--- config.mk ---
export PLATFORM = ihp-sg13g2
export DESIGN_NAME = alu_iter_unit
export DESIGN_NICKNAME = d
export VERILOG_FILES = /design/src/rtl/alu_iter_unit.sv
export SDC_FILE = /design/constraint.sdc
export NUM_CORES = 1
export LEC_CHECK = 0
export ABC_AREA = 1
export BUFFER_PORTS_ARGS = -buffer_cell sg13g2_buf_4
export CORE_MARGIN = 18
export CORE_UTILIZATION = 40
export DETAILED_ROUTE_END_ITERATION = 6
export GPL_ROUTABILITY_DRIVEN = 0
export SLEW_MARGIN = 20
export SYNTH_ARGS = -nofsm -noshare
export SYNTH_HDL_FRONTEND = slang
export SYNTH_SLANG_ARGS = --single-unit
--- constraint.sdc ---
create_clock -name clk -period 3.3 [get_ports clk]
set_input_delay 0.33 -clock clk [delete_from_list [all_inputs] [get_ports clk]]
set_output_delay 0.33 -clock clk [all_outputs]
set_load 0.01 [all_outputs]
--- src/rtl/alu_iter_unit.sv ---
`default_nettype none
// ============================================================================
// Module   : alu_iter_unit
// Brief    : Execute-stage ALU with valid/ready handshakes; single-cycle ops
//            plus iterative shift-add MUL and restoring UDIV.
// Revision : 1.0 - initial release
// ============================================================================
module alu_iter_unit #(
    parameter int WIDTH = 32,
    parameter int CNT_W = $clog2(WIDTH + 1)
) (
    input  logic             clk,
    input  logic             rst,
    input  logic             flush,
    input  logic             in_valid,
    output logic             in_ready,
    input  logic [WIDTH-1:0] in1,
    input  logic [WIDTH-1:0] in2,
    input  logic             carry_in,
    input  logic [3:0]       exe_cmd,
    output logic             out_valid,
    input  logic             out_ready,
    output logic [WIDTH-1:0] result,
    output logic [WIDTH-1:0] rem_out,
    output logic [3:0]       status_bits
);

    localparam logic [3:0] c_OP_MOV  = 4'b0001;
    localparam logic [3:0] c_OP_ADD  = 4'b0010;
    localparam logic [3:0] c_OP_ADC  = 4'b0011;
    localparam logic [3:0] c_OP_SUB  = 4'b0100;
    localparam logic [3:0] c_OP_SBC  = 4'b0101;
    localparam logic [3:0] c_OP_AND  = 4'b0110;
    localparam logic [3:0] c_OP_ORR  = 4'b0111;
    localparam logic [3:0] c_OP_EOR  = 4'b1000;
    localparam logic [3:0] c_OP_MVN  = 4'b1001;
    localparam logic [3:0] c_OP_MUL  = 4'b1010;
    localparam logic [3:0] c_OP_UDIV = 4'b1011;

    typedef enum logic [1:0] {
        S_IDLE = 2'd0,
        S_BUSY = 2'd1,
        S_DONE = 2'd2
    } state_t;

    state_t           r_state;
    state_t           w_state_nxt;
    logic [CNT_W-1:0] r_cnt;
    logic             r_is_div;
    logic [WIDTH-1:0] r_acc;
    logic [WIDTH-1:0] r_opa;
    logic [WIDTH-1:0] r_opb;
    logic [WIDTH-1:0] r_result;
    logic [WIDTH-1:0] r_rem;
    logic [3:0]       r_status;

    logic             w_accept;
    logic             w_iter_op;
    logic [WIDTH:0]   w_ext;
    logic [WIDTH-1:0] w_alu_res;
    logic             w_alu_c;
    logic             w_alu_v;
    logic [WIDTH:0]   w_div_shift;
    logic             w_div_ge;
    logic [WIDTH-1:0] w_acc_nxt;
    logic [WIDTH-1:0] w_opa_nxt;
    logic [WIDTH-1:0] w_opb_nxt;
    logic [WIDTH-1:0] w_fin_res;
    logic [WIDTH-1:0] w_fin_rem;

    assign in_ready    = (r_state == S_IDLE);
    assign out_valid   = (r_state == S_DONE);
    assign result      = r_result;
    assign rem_out     = r_rem;
    assign status_bits = r_status;

    assign w_accept  = in_valid & in_ready & ~flush;
    assign w_iter_op = (exe_cmd == c_OP_MUL) || (exe_cmd == c_OP_UDIV);

    always_ff @(posedge clk or posedge rst) begin
        if (rst) begin
            r_state <= S_IDLE;
        end else begin
            r_state <= w_state_nxt;
        end
    end

    always_comb begin
        w_state_nxt = r_state;
        case (r_state)
            S_IDLE:  if (w_accept) w_state_nxt = w_iter_op ? S_BUSY : S_DONE;
            S_BUSY:  if (r_cnt == CNT_W'(1)) w_state_nxt = S_DONE;
            S_DONE:  if (out_ready) w_state_nxt = S_IDLE;
            default: w_state_nxt = S_IDLE;
        endcase
        if (flush) begin
            w_state_nxt = S_IDLE;
        end
    end

    // Single-cycle ops: arithmetic carried one bit wider so the top bit is C.
    always_comb begin
        w_ext     = '0;
        w_alu_res = '0;
        w_alu_c   = 1'b0;
        w_alu_v   = 1'b0;
        case (exe_cmd)
            c_OP_MOV: w_alu_res = in2;
            c_OP_MVN: w_alu_res = ~in2;
            c_OP_AND: w_alu_res = in1 & in2;
            c_OP_ORR: w_alu_res = in1 | in2;
            c_OP_EOR: w_alu_res = in1 ^ in2;
            c_OP_ADD, c_OP_ADC: begin
                w_ext     = {1'b0, in1} + {1'b0, in2}
                          + {{WIDTH{1'b0}}, (exe_cmd == c_OP_ADC) & carry_in};
                w_alu_res = w_ext[WIDTH-1:0];
                w_alu_c   = w_ext[WIDTH];
                w_alu_v   = (in1[WIDTH-1] == in2[WIDTH-1])
                          && (w_alu_res[WIDTH-1] != in1[WIDTH-1]);
            end
            c_OP_SUB, c_OP_SBC: begin
                w_ext     = {1'b0, in1} - {1'b0, in2}
                          - {{WIDTH{1'b0}}, (exe_cmd == c_OP_SBC) & ~carry_in};
                w_alu_res = w_ext[WIDTH-1:0];
                w_alu_c   = w_ext[WIDTH];
                w_alu_v   = (in1[WIDTH-1] != in2[WIDTH-1])
                          && (w_alu_res[WIDTH-1] != in1[WIDTH-1]);
            end
            default: w_alu_res = '0;
        endcase
    end

    // One iteration step: r_acc is the product or partial remainder, r_opa the
    // multiplier or the dividend/quotient shift register, r_opb the other operand.
    always_comb begin
        w_div_shift = {r_acc, r_opa[WIDTH-1]};
        w_div_ge    = (w_div_shift >= {1'b0, r_opb});
        if (r_is_div) begin
            w_acc_nxt = w_div_ge ? (w_div_shift[WIDTH-1:0] - r_opb) : w_div_shift[WIDTH-1:0];
            w_opa_nxt = {r_opa[WIDTH-2:0], w_div_ge};
            w_opb_nxt = r_opb;
        end else begin
            w_acc_nxt = r_opa[0] ? (r_acc + r_opb) : r_acc;
            w_opa_nxt = r_opa >> 1;
            w_opb_nxt = r_opb << 1;
        end
        w_fin_res = r_is_div ? w_opa_nxt : w_acc_nxt;
        w_fin_rem = r_is_div ? w_acc_nxt : '0;
    end

    always_ff @(posedge clk or posedge rst) begin
        if (rst) begin
            r_cnt    <= '0;
            r_is_div <= 1'b0;
            r_acc    <= '0;
            r_opa    <= '0;
            r_opb    <= '0;
            r_result <= '0;
            r_rem    <= '0;
            r_status <= '0;
        end else if (w_accept) begin
            r_cnt    <= CNT_W'(WIDTH);
            r_is_div <= (exe_cmd == c_OP_UDIV);
            r_acc    <= '0;
            r_opa    <= in1;
            r_opb    <= in2;
            if (!w_iter_op) begin
                r_result <= w_alu_res;
                r_rem    <= '0;
                r_status <= {w_alu_res[WIDTH-1], (w_alu_res == '0), w_alu_c, w_alu_v};
            end
        end else if ((r_state == S_BUSY) && !flush) begin
            r_cnt <= r_cnt - CNT_W'(1);
            r_acc <= w_acc_nxt;
            r_opa <= w_opa_nxt;
            r_opb <= w_opb_nxt;
            if (r_cnt == CNT_W'(1)) begin
                r_result <= w_fin_res;
                r_rem    <= w_fin_rem;
                r_status <= {w_fin_res[WIDTH-1], (w_fin_res == '0), 1'b0,
                             r_is_div & (r_opb == '0)};
            end
        end
    end

endmodule
`default_nettype wire

Word level (Yosys, flattened, before mapping)
Cells that the tools add are included.

Bitwise gates (word level): 11. Eq/ne operators: 23. Multiplexer cells: 36. Add/sub/neg operators: 7. Order comparisons: 1. Reduce and logical (&&, ||, !) cells: 16.

Operator list (number): 2-to-1 mux 32 bit (21); case mux 32 bit (7 select lines) (1); zero test 32 bit (3); adder 32 x 32 -> 33 bit (1); adder 33 x 1 -> 33 bit (1); >= comparator 33 x 32 -> 1 bit (1); subtractor 32 x 32 -> 33 bit (1); subtractor 33 x 1 -> 33 bit (1); adder 32 bit (1); bitwise AND 32 bit (1); inverter 32 bit (1); OR 32 bit (1); subtractor 32 bit (1); bitwise XOR 32 bit (1); equality test 4 x 3 -> 1 bit (second input constant) (4); equality test 4 bit (second input constant) (4); 2-to-1 mux 4 bit (4); 2-to-1 mux 6 bit (2); 2-to-1 mux 2 bit (5); equality test 4 x 2 -> 1 bit (second input constant) (2); equality test 6 x 1 -> 1 bit (second input constant) (1); inequality test 3 x 2 -> 1 bit (second input constant) (2); case mux 2 bit (3 select lines) (1); AND reduction 3 bit (2); other kinds (19) (31).

Output and inout bits: 70. Bits in registers: 173. Bits of input ports: 74. Word-level logic and storage cells: 103.

Logic depth before layout (Yosys ltp)
Gate-level depths: netlist (run 1).

Depth after elaboration: 8. Gate-level depth with buffers: 43. Depth with buffers taken out: 42.

Worst setup path before layout (run 1)
No wires, ideal clock.

Kind: input to register. From: input port exe_cmd[3]. To: register r_status[2], in the netlist status_bits[2]. Buffers on the path: 1. Required time: 3.184 ns. Stages: 43. Arrival time: 2.750 ns. Setup time: 0.116 ns. Path slack: 0.434 ns. Cell sequence: nor2_2 nand2_2 buf_8 nor2_2 nand2_2 nand2_2 nand2_2 nand3_1 nand3_1 nand2_2 nand2b_2 nand2_2 nand3_1 nand2_2 nand3_1 nand2_2 nand3_1 nand2_2 [7 not listed] nand2_2 nand2_2 nand2_2 nand3_1 nand2_2 nand3_1 nand2_2 nand2_2 nand2_2 nand3_1 nand2_2 nand2b_2 nor2b_2 nor2_1 nand2_2 nand2_2 nand2_2 nand2_2.

Cells in the longest elaborated chain, start to end: 7. Elaborated cells between the ends (all ways): 24. Classes of those cells: add/sub (2); eq/ne (12); mux (3); bitwise (2); reduce/logical (5).

Ends and longest elaborated chain: from (decl) (line 20) `input logic [3:0] exe_cmd,`; equality test 4 x 3 -> 1 bit / equality test 4 x 2 -> 1 bit (equally long branches); bitwise AND 1 bit, on equally long branches (line 123, 115); subtractor 33 x 1 -> 33 bit / adder 33 x 1 -> 33 bit (equally long branches) (line 123, 115); case mux 32 bit (7 select lines) (line 107) `case (exe_cmd)`; zero test 32 bit (line 170) `r_status <= {w_alu_res[WIDTH-1], (w_alu_res == '0), w_alu_c, w_alu_v};`; 2-to-1 mux 4 bit (line 167) `if (!w_iter_op) begin`; 2-to-1 mux 4 bit (line 161) `end else if (w_accept) begin`; to (signal assigned) (line 170); to (signal assigned) (line 180) `r_status <= {w_fin_res[WIDTH-1], (w_fin_res == '0), 1'b0,`; to (decl) (line 55) `logic [3:0] r_status;`.

Several ways; a longest one is shown, not always the timed one. The select of a mux whose other input is x is not followed. A chain may end at the register's enable or synchronous reset.

Worst setup path after layout (run 1)
From: register r_opb[1]. To: register r_status[2], in the netlist status_bits[2].

Cells in the longest elaborated chain, start to end: 8. Elaborated cells between the ends (all ways): 12. Classes of those cells: add/sub (2); order compare (1); mux (8); reduce/logical (1).

Ends and longest elaborated chain: from (decl) (line 52) `logic [WIDTH-1:0] r_opb;`; from (signal assigned) (line 166) `r_opb <= in2;`; from (signal assigned) (line 176) `r_opb <= w_opb_nxt;`; adder 32 bit, or another cell as far along (line 143) `w_acc_nxt = r_opa[0] ? (r_acc + r_opb) : r_acc;`; 2-to-1 mux 32 bit, on equally long branches (line 143, 139); 2-to-1 mux 32 bit (line 138) `if (r_is_div) begin`; 2-to-1 mux 32 bit (*) (line 147) `w_fin_res = r_is_div ? w_opa_nxt : w_acc_nxt;`; zero test 32 bit (*) (line 180); 2-to-1 mux 4 bit (*) (line 177) `if (r_cnt == CNT_W'(1)) begin`; 2-to-1 mux 4 bit (*) (line 172) `end else if ((r_state == S_BUSY) && !flush) begin`; 2-to-1 mux 4 bit (*) (line 161).

Mark *: on every way between the ends. The rest lies on a longest branch, timed or not. The select of a mux whose other input is x is not followed.

==> results.cfg, run 1 <==
[outcome]
status = complete, but fails checks
violations = max-fanout violations

[synth]
synth_area_leaders = dfrbpq_1 (27%), nand2_1 (13%), o21ai_1 (9.3%)
synth-seq-cells = 172
synthCells = 2816
synthDistinctLibCells = 36
yosys.area.top_type = dfrbpq_1
synth_ff_type = dfrbpq_1
yosys.area.top_type_share = 0.270
syn-num-nets = 2890
netlist_area_um2 = 31200
synth_area_per_cell_um2 = 11.1
synth.yosys.seq_area_share = 0.270
ys_warn_count = 1

[timing]
fmax_ghz = 0.312
fin_crit_sh = 0.970
max-slew-margin-rel = 0.872
drv_fanout = 1
final.min_clock_period_ps = 3200
grt_setup_unrepaired = true
finalHoldViolations = 0
drv_slew = 0
setup_viol = 0
fin_skew_ps = 6.50
worstMarginPinSlew_ps = 320
layout_setup_ws_ps = 97.4

[place]
dp_cells = 3001
io_buffers = 143
dpl-instance-area_um2 = 33000
pre_cts_ws_ps = -54.1
dp_hpwl_um = 67300

[global_routing]
grt_usage = 0.106
grt_pass1_wl_um = 124000
grt_pass1_vias = 18764
grt_max_degree = 17
grt_overflow = 0
antenna_found_initial = 0

[routing]
drt_iter0_markers = 1327
drt_pass1_iterations = 5
drcViolationCount = 0
wl_um = 82600
wire_per_inst_um = 26.3
routed_via_density = 6.12
ant_nets = 0
vias = 19239

[clock_tree]
clockBufferDepth = 3
insertion_delay_ps = 290
cts_sinks = 172
cts_tree = built
numCtsBuffers = 49
cts_hold_buf = 0
path_clk_slew_ps = 20
cts_root_buf = buf_16
htree_levels = 5

[die]
core_um2 = 77000
die_y_um = 315
io_pins = 144
die_area_um2 = 99300
rows = 73
tap_cells = 0
die_width_um = 315
initial_core_util = 0.405

[cells_and_area]
drive_gt1_frac = 0.153
nFillCells = 4837
fin_cells = 3142
stdcell_area_um2 = 36300
antenna_cells = 0
fin_util = 0.472
nets = 3206
final_common_cell = nand2_1
area_delta_synth_final_pct = 16.6
final_cell_mix = nand2_1 (499), inv_1 (355), buf_1 (325)

[critical_path]
crit_family = simple AND/OR/NAND/NOR gates
critPathLaunchType = flop
path_buf_inv = 1
cp_common_cell = nand2_2
critPathMaxStageDelay_ps = 200
end_kind = flop
worstReg2RegStart = r_opb[1]
cp-startpoint = r_opb[1]
arrival_ps = 3380
crit_path_top_delay_cell = dfrbpq_2
cp_data_required_time_ps = 3470
crit_path_max_fanout = 4
worstSetupPathType = flop to flop

[pwr]
leakage_nw = 2730
p_per_area_nw_per_um2 = 293
peakVddDrop_v = 0.00712

[worst_hold_path]
min-delay-start = out_ready
hold_class = input pin to flop

[job]
cap_viol_max_count = 0
-- metal layers --
| metal | global-route usage | vias up | wire length (um) |
|---|---|---|---|
| Metal5 | 0 | - | 155 |
| Metal4 | 0.00486 | 8 | 5140 |
| Metal3 | 0.188 | 755 | 39900 |
| Metal2 | 0.236 | 8675 | 37400 |
| Metal1 | - | 9801 | - |
-- worst register-to-register path, delay by kind of cell, from the launching register on --
kind | cells | stage delay, ps
AOI/OAI and AO/OA | 3 | 260
and+or+nand+nor | 34 | 2410
DFF | 1 | 200
buffers and inverters | 1 | 80
xor gates and xnor gates | 1 | 120
-- where the power goes --
group	internal (mW)	switching [mW]	total, mW
Sequential	3.43	0.350	3.78
Clock	2.16	0.850	3.01
Combinational	1.57	2.27	3.85
-- layout make-up --
| cell class | count | area [um2] | area share |
|---|---|---|---|
| sequential | 172 | 8430 | 0.232 |
| inverter | 360 | 2010 | 0.0554 |
| clock buffer | 49 | 2220 | 0.0612 |
| multi-input combinational | 2054 | 18800 | 0.516 |
| timing repair buffer | 495 | 4840 | 0.133 |
| clock inverter | 12 | 65.3 | 0.00180 |
-- cell usage after synthesis (11+ instances only) --
master	number
nand2_2	127
xor2_1	11
a21oi_1	222
a22oi_1	109
buf_2	14
nand2_1	548
nand3b_1	12
nand3_1	140
buf_1	181
o21ai_1	321
inv_1	347
xnor2_1	65
a21o_1	25
nor3_1	34
buf_8	23
nor2b_1	48
dfrbpq_1	172
nand2b_1	43
nor2_1	276
-- sequential cells by signal, indices dropped and copies added (netlist names) --
name,flops
status_bits,3
r_state,2
r_opb,32
rem_out,32
r_opa,32
result,32
r_is_div,1
r_cnt,6
r_acc,32
-- logic make-up (layout without fill, tap and decap cells) --
logic type | count (synthesis) | count (layout) | share of synthesized area
flip-flops | 172 | 172 | 0.270
AO/OA/AOI/OAI | 692 | 692 | 0.213
AND/OR/NAND/NOR | 1276 | 1276 | 0.337
buffers and inverters | 590 | 916 | 0.139
XOR/XNOR | 76 | 76 | 0.0354
multiplexers | 10 | 10 | 0.00582
-- timing repair --
item,in CTS,in global routing
setup buffers,37,52
gates resized for setup,2,102
pin swaps,1,42
setup endpoints to repair,1,71
cloned,0,0
-- metrics by stage --
step / power [mW] / setup TNS (ps) / hold slack [ps]
2_1_floorplan: 6.22 / 0 / 271
3_3_place_gp: 7.14 / -10.1 / 287
3_5_place_dp: 7.20 / -54.5 / 290
4_1_cts: 10.3 / 0 / 160
5_1_grt: 11.2 / -1750 / 161
6_report: 10.6 / 0 / 197
-- path summary, 6_finish.rpt --
path,slack (ps),endpoint,depth (start not counted)
worst min-delay path,200,r_state[1],2
worst min register to register,300,rem_out[18],2
min in group asynchronous,480,rem_out[26],3
worst max-delay path,100,status_bits[2],39
max in group asynchronous,2020,r_opa[11],6
worst max register to register,100,status_bits[2],39
(Power assumes the default switching activity.)
==> run 2, diff against run 1 <==
- CELL_PAD_IN_SITES_DETAIL_PLACEMENT: unset -> 0
- CELL_PAD_IN_SITES_GLOBAL_PLACEMENT: unset -> 1
- PLACE_DENSITY_LB_ADDON: unset -> 0.1
==> run 2 against run 1 <==
Compared with the run above: the flow still finishes with violations (max-fanout violations); cell area increased by 0.56%; utilization increased by 0.27 points; clock skew about the same; via count decreased by 2.1%; sequential share of layout area decreased by 0.11 points; final cell count increased by 0.22%; worst hold slack improved by 16 ps; sequential power about the same; critical endpoint unchanged; global-route usage increased by 0.43 points; worst setup slack improved by 73 ps.
==> results.cfg, run 2 (synthesized netlist as in run 1, its figures left out) <==
[routing]
drt_pass1_iterations = 5
drt_iter0_markers = 892
ant_nets = 0
routed_via_density = 5.98
drcViolationCount = 0
wire_per_inst_um = 26.9
vias = 18826
wl_um = 84700

[critical_path]
rrSetupSlack_ps = 170
critPathMaxStageDelay_ps = 200
arrival_ps = 3300
worstReg2RegStart = r_opb[1]
worstSetupPathType = flop to flop
critPathLaunchType = flop
crit-reg2reg-capture = status_bits[2]
cp_common_cell = nand2_2
crit_path_max_fanout = 4
cp_data_required_time_ps = 3470
critPathCapture = status_bits[2]
end_kind = flop
crit_path_top_delay_cell = dfrbpq_2
cp-startpoint = r_opb[1]
worst_r2r_path_depth = 42

[timing]
final.min_clock_period_ps = 3130
drv_fanout = 1
fin_skew_ps = 6.21
worstMarginPinSlew_ps = 372
max-slew-margin-rel = 0.852
fmax_ghz = 0.320
grt_setup_unrepaired = true
setup_viol = 0
fin_crit_sh = 0.948
whs_ps = 213
finalHoldViolations = 0
drv_slew = 0

[pwr]
p_per_area_nw_per_um2 = 292
leakage_nw = 2710
totalPowerFinal_mw = 10.7
peakVddDrop_v = 0.0138

[cells_and_area]
area_delta_synth_final_pct = 17.2
nFillCells = 4896
drive_gt1_frac = 0.154
stdcell_area_um2 = 36500
seq_area_um2 = 8440
multi_input_area_um2 = 18700
fin_cells = 3149
antenna_cells = 0
nets = 3213
final_cell_mix = nand2_1 (510), inv_1 (353), o21ai_1 (321)
final_common_cell = nand2_1

[global_routing]
antenna_found_initial = 0
grt_max_degree = 17
grt_usage = 0.110
grt_pass1_vias = 18840
grt_overflow = 0
grt_pass1_wl_um = 128000

[place]
io_buffers = 143
dp_cells = 3051
dpl-instance-area_um2 = 33500
dp_hpwl_um = 70600

[outcome]
status = complete, but fails checks
violations = max-fanout violations

[worst_hold_path]
hold_class = input pin to flop

[die]
die_area_um2 = 99300
die_y_um = 315
die_width_um = 315
rows = 73
tap_cells = 0
io_pins = 144
initial_core_util = 0.405
core_um2 = 77000

[clock_tree]
cts_tree = built
cts_sinks = 172
htree_levels = 5
cts_hold_buf = 0
numCtsBuffers = 49
path_clk_slew_ps = 20
clockBufferDepth = 3
cts_root_buf = buf_16
insertion_delay_ps = 290

[job]
cap_viol_max_count = 0
run 2: report_power, final:
group	switching, mW	internal (mW)
combinational	2.23	1.65
sequential	0.353	3.43
clock	0.856	2.16
run 2: worst min-delay path by stage:
stage	from	endpoint	slack (ps)	cells past startpoint
6_report	out_ready	r_state[1]	210	2
5_1_grt	out_ready	r_state[1]	180	2
4_1_cts	out_ready	r_state[1]	190	2
3_5_place_dp	r_cnt[5]	r_cnt[5]	290	1
3_3_place_gp	r_cnt[5]	r_cnt[5]	280	1
2_1_floorplan	r_cnt[5]	r_cnt[5]	270	1
run 2: area by class of cell:
class / instances / share of cell area
inverter: 360 / 0.0555
clock buffer: 49 / 0.0608
sequential: 172 / 0.231
timing repair buffer: 502 / 0.139
multi-input combinational: 2054 / 0.512
clock inverter: 12 / 0.00179
run 2: worst max-delay path: cells and delay by family, from the launching register on:
kind / cells / cell delay [ps]
xor gates and xnor gates: 1 / 130
DFF: 1 / 200
AOI/OAI and AO/OA: 2 / 140
buffers and inverters: 3 / 280
and+or+nand+nor: 36 / 2240
run 2: metrics by stage:
stage / util / setup TNS [ps] / worst slack, ps
after floorplan: - / 0 / 434
after global placement: 0.436 / -165 / -165
after detailed placement: 0.436 / -104 / -89.5
after CTS: 0.466 / 0 / 24.1
after global routing: 0.475 / -1080 / -118
final: 0.475 / 0 / 170
run 2: metal layers:
metal | global-route usage | up-vias | wire length, um
Metal5 | 0 | - | 13
Metal4 | 0.00292 | 2 | 2750
Metal3 | 0.202 | 417 | 42800
Metal2 | 0.239 | 8612 | 39100
Metal1 | - | 9795 | -
run 2: timing repair:
item                       CTS  global route
setup buffers                0            38
gates resized for setup      0            97
setup endpoints to repair    0            72
hold endpoints to repair     0             0
==> run 3, diff against run 2 <==
- ABC_AREA: 1 -> unset
==> run 3 against run 2 <==
Compared with the run above: the run still ends with max-fanout violations unresolved; wire length grew 24%; critical endpoint unchanged; cell area up 9.7%; worst hold slack lost 26 ps; sequential cell count unchanged; sequential share of layout area decreased by 2.0 points; non-clock buffer count rose by 94; synthesized cell count rose by 8.3%; critical path depth decreased by 21; register-to-register slack lost 30 ps; combinational power decreased by 27%; largest cell class unchanged; area after synthesis increased by 14%.
==> results.cfg, run 3 <==
[die]
initial_core_util = 0.406
tap_cells = 0
core_um2 = 87900
die_width_um = 335
io_pins = 144
die_area_um2 = 112000
die_y_um = 335
rows = 78

[timing]
final.min_clock_period_ps = 3160
drv_fanout = 1
fin_skew_ps = 12.8
setup_viol = 0
layout_setup_ws_ps = 136
drv_slew = 0
finalHoldViolations = 0
fin_crit_sh = 0.959
fmax_ghz = 0.316
max-slew-margin-rel = 0.762
worstMarginPinSlew_ps = 597

[outcome]
violations = max-fanout violations
status = complete, but fails checks

[global_routing]
grt_usage = 0.120
grt_pass1_wl_um = 157000
grt_max_degree = 17
grt_pass1_vias = 21934
antenna_found_initial = 0
grt_overflow = 0

[job]
cap_viol_max_count = 0

[critical_path]
cp_num_cells = 21
worst_r2r_path_depth = 21
worstReg2RegStart = r_acc[10]
arrival_ps = 3340
crit-reg2reg-capture = status_bits[2]
critPathLaunchType = flop
cp_data_required_time_ps = 3480
end_kind = flop
crit_family = simple AND/OR/NAND/NOR gates
worstSetupPathType = flop to flop
crit_path_top_delay_cell = or4_1
path_cells = or2_1 -> a221oi_1 -> o21ai_1 -> buf_1 -> buf_1 -> nand3_1 -> nand2_1 -> a221oi_1 -> buf_2 -> buf_1 -> nor2_1 -> xnor2_1 -> nor2_2 -> xnor2_1 -> o21ai_1 -> or4_1 -> nor4_2 -> nand4_1 -> or4_1 -> or4_1 -> nand3_1
crit_path_max_fanout = 6
critPathMaxStageDelay_ps = 270
rrSetupSlack_ps = 140
path_buf_inv = 4

[synth]
yosys.area.top_type_share = 0.236
synth-seq-cells = 172
synth_mux_area_frac = 0.0173
ys_warn_count = 1
yosys.area_share.xor_xnor = 0.0740
synth_comb_area_leader = simple AND/OR/NAND/NOR gates
synth_area_per_cell_um2 = 11.7
synthDistinctLibCells = 39
netlist_area_um2 = 35700
synth_area_leaders = dfrbpq_1 (24%), o21ai_1 (9.5%), nand2_1 (6.8%)
syn-num-nets = 3123
synth_ff_type = dfrbpq_1
synth_compound_area_frac = 0.247
synth.most_common_cell = o21ai_1
synthCells = 3049
yosys-top-cells-count = o21ai_1 (373), nand2_1 (334), nor2_1 (315)
synth.yosys.seq_area_share = 0.236
yosys.area.top_type = dfrbpq_1
synthSimpleGateAreaFrac = 0.303

[cells_and_area]
final_common_cell = buf_1
fin_cells = 3309
drive_gt1_frac = 0.0895
stdcell_area_um2 = 40100
area_delta_synth_final_pct = 12.4
nets = 3373
final_cell_mix = buf_1 (416), o21ai_1 (373), nand2_1 (333)
antenna_cells = 0

[place]
io_buffers = 143
dp_cells = 3208
pre_cts_ws_ps = -94.1
dp_hpwl_um = 87000
dpl-instance-area_um2 = 37300

[routing]
wl_um = 105000
drt_pass1_iterations = 5
ant_nets = 0
wire_per_inst_um = 31.8
routed_via_density = 6.69
wl_metal3_um = 50300
drt_iter0_markers = 1476
wl_metal4_um = 4780
drt-metal2-wl_um = 49900
vias = 22122
drcViolationCount = 0

[clock_tree]
clockBufferDepth = 3
htree_levels = 5
cts_sinks = 172
cts_tree = built
numCtsBuffers = 49
path_clk_slew_ps = 20
cts_root_buf = buf_16
insertion_delay_ps = 300

[pwr]
totalPowerFinal_mw = 9.38
p_per_area_nw_per_um2 = 234
peakVddDrop_v = 0.00839
leakage_nw = 3180

[worst_hold_path]
hold_class = input pin to flop
min_to = r_state[1]
min-delay-start = flush
hold_depth = 2
-- run 3: area by class of cell --
cell class                      count  area [um2]
Inverter                          154         853
Fill cell                        5566       47800
Multi-Input combinational cell   2326       23000
Clock buffer                       49        2220
Sequential cell                   172        8440
Clock inverter                     12        65.3
Timing Repair Buffer              596        5500
-- run 3: where the power goes --
| part | internal (mW) | switching [mW] | total, mW |
|---|---|---|---|
| Clock | 2.16 | 0.878 | 3.04 |
| Combinational | 1.16 | 1.68 | 2.85 |
| Sequential | 3.23 | 0.251 | 3.49 |
-- run 3: worst max-delay path by stage --
stage,from,endpoint,slack (ps)
3_5_place_dp,exe_cmd[2],status_bits[2],-90
3_3_place_gp,exe_cmd[2],status_bits[2],-90
2_1_floorplan,r_opb[0],status_bits[2],540
4_1_cts,r_opb[0],status_bits[2],3
6_report,r_acc[10],status_bits[2],140
5_1_grt,r_opb[2],rem_out[6],-30
-- run 3: stage by stage --
step	utilization	setup TNS [ps]	hold WS, ps
detailed placement	0.425	-94.1	279
finish	0.456	0	187
global route	0.456	-164	135
floorplan	-	0	283
global placement	0.425	-88.6	275
CTS	0.451	0	143
-- run 3: cell families after synthesis --
logic type | after synthesis
xor gates and xnor gates | 182
muxes | 34
buffers and inverters | 551
and+or+nand+nor | 1250
DFF | 172
AOI/OAI and AO/OA | 860
-- run 3: repair_timing --
action                     in CTS  in global routing
gates resized for setup         1                 39
setup endpoints to repair       1                 67
setup buffers                   0                 40
pin swaps                       0                 47
hold buffers                    0                  0
-- run 3: worst reg2reg max path: stages, from the launching register on --
cell and delay, ps:
dfrbpq_2 210, or2_1 140, a221oi_1 190, o21ai_1 140, buf_1 90, buf_1 70, nand3_1 60, nand2_1 70
a221oi_1 100, buf_2 130, buf_1 90, nor2_1 50, xnor2_1 110, nor2_2 140, xnor2_1 220, o21ai_1 150
or4_1 270, nor4_2 180, nand4_1 210, or4_1 200, or4_1 170, nand3_1 50
-- run 3: layer usage --
layer | up-vias | global-route usage | share of wire
Metal3 | 680 | 0.208 | 0.48
Metal5 | - | 0 | 0.00080
Metal1 | 11032 | - | -
Metal4 | 13 | 0.00393 | 0.045
Metal2 | 10397 | 0.274 | 0.48
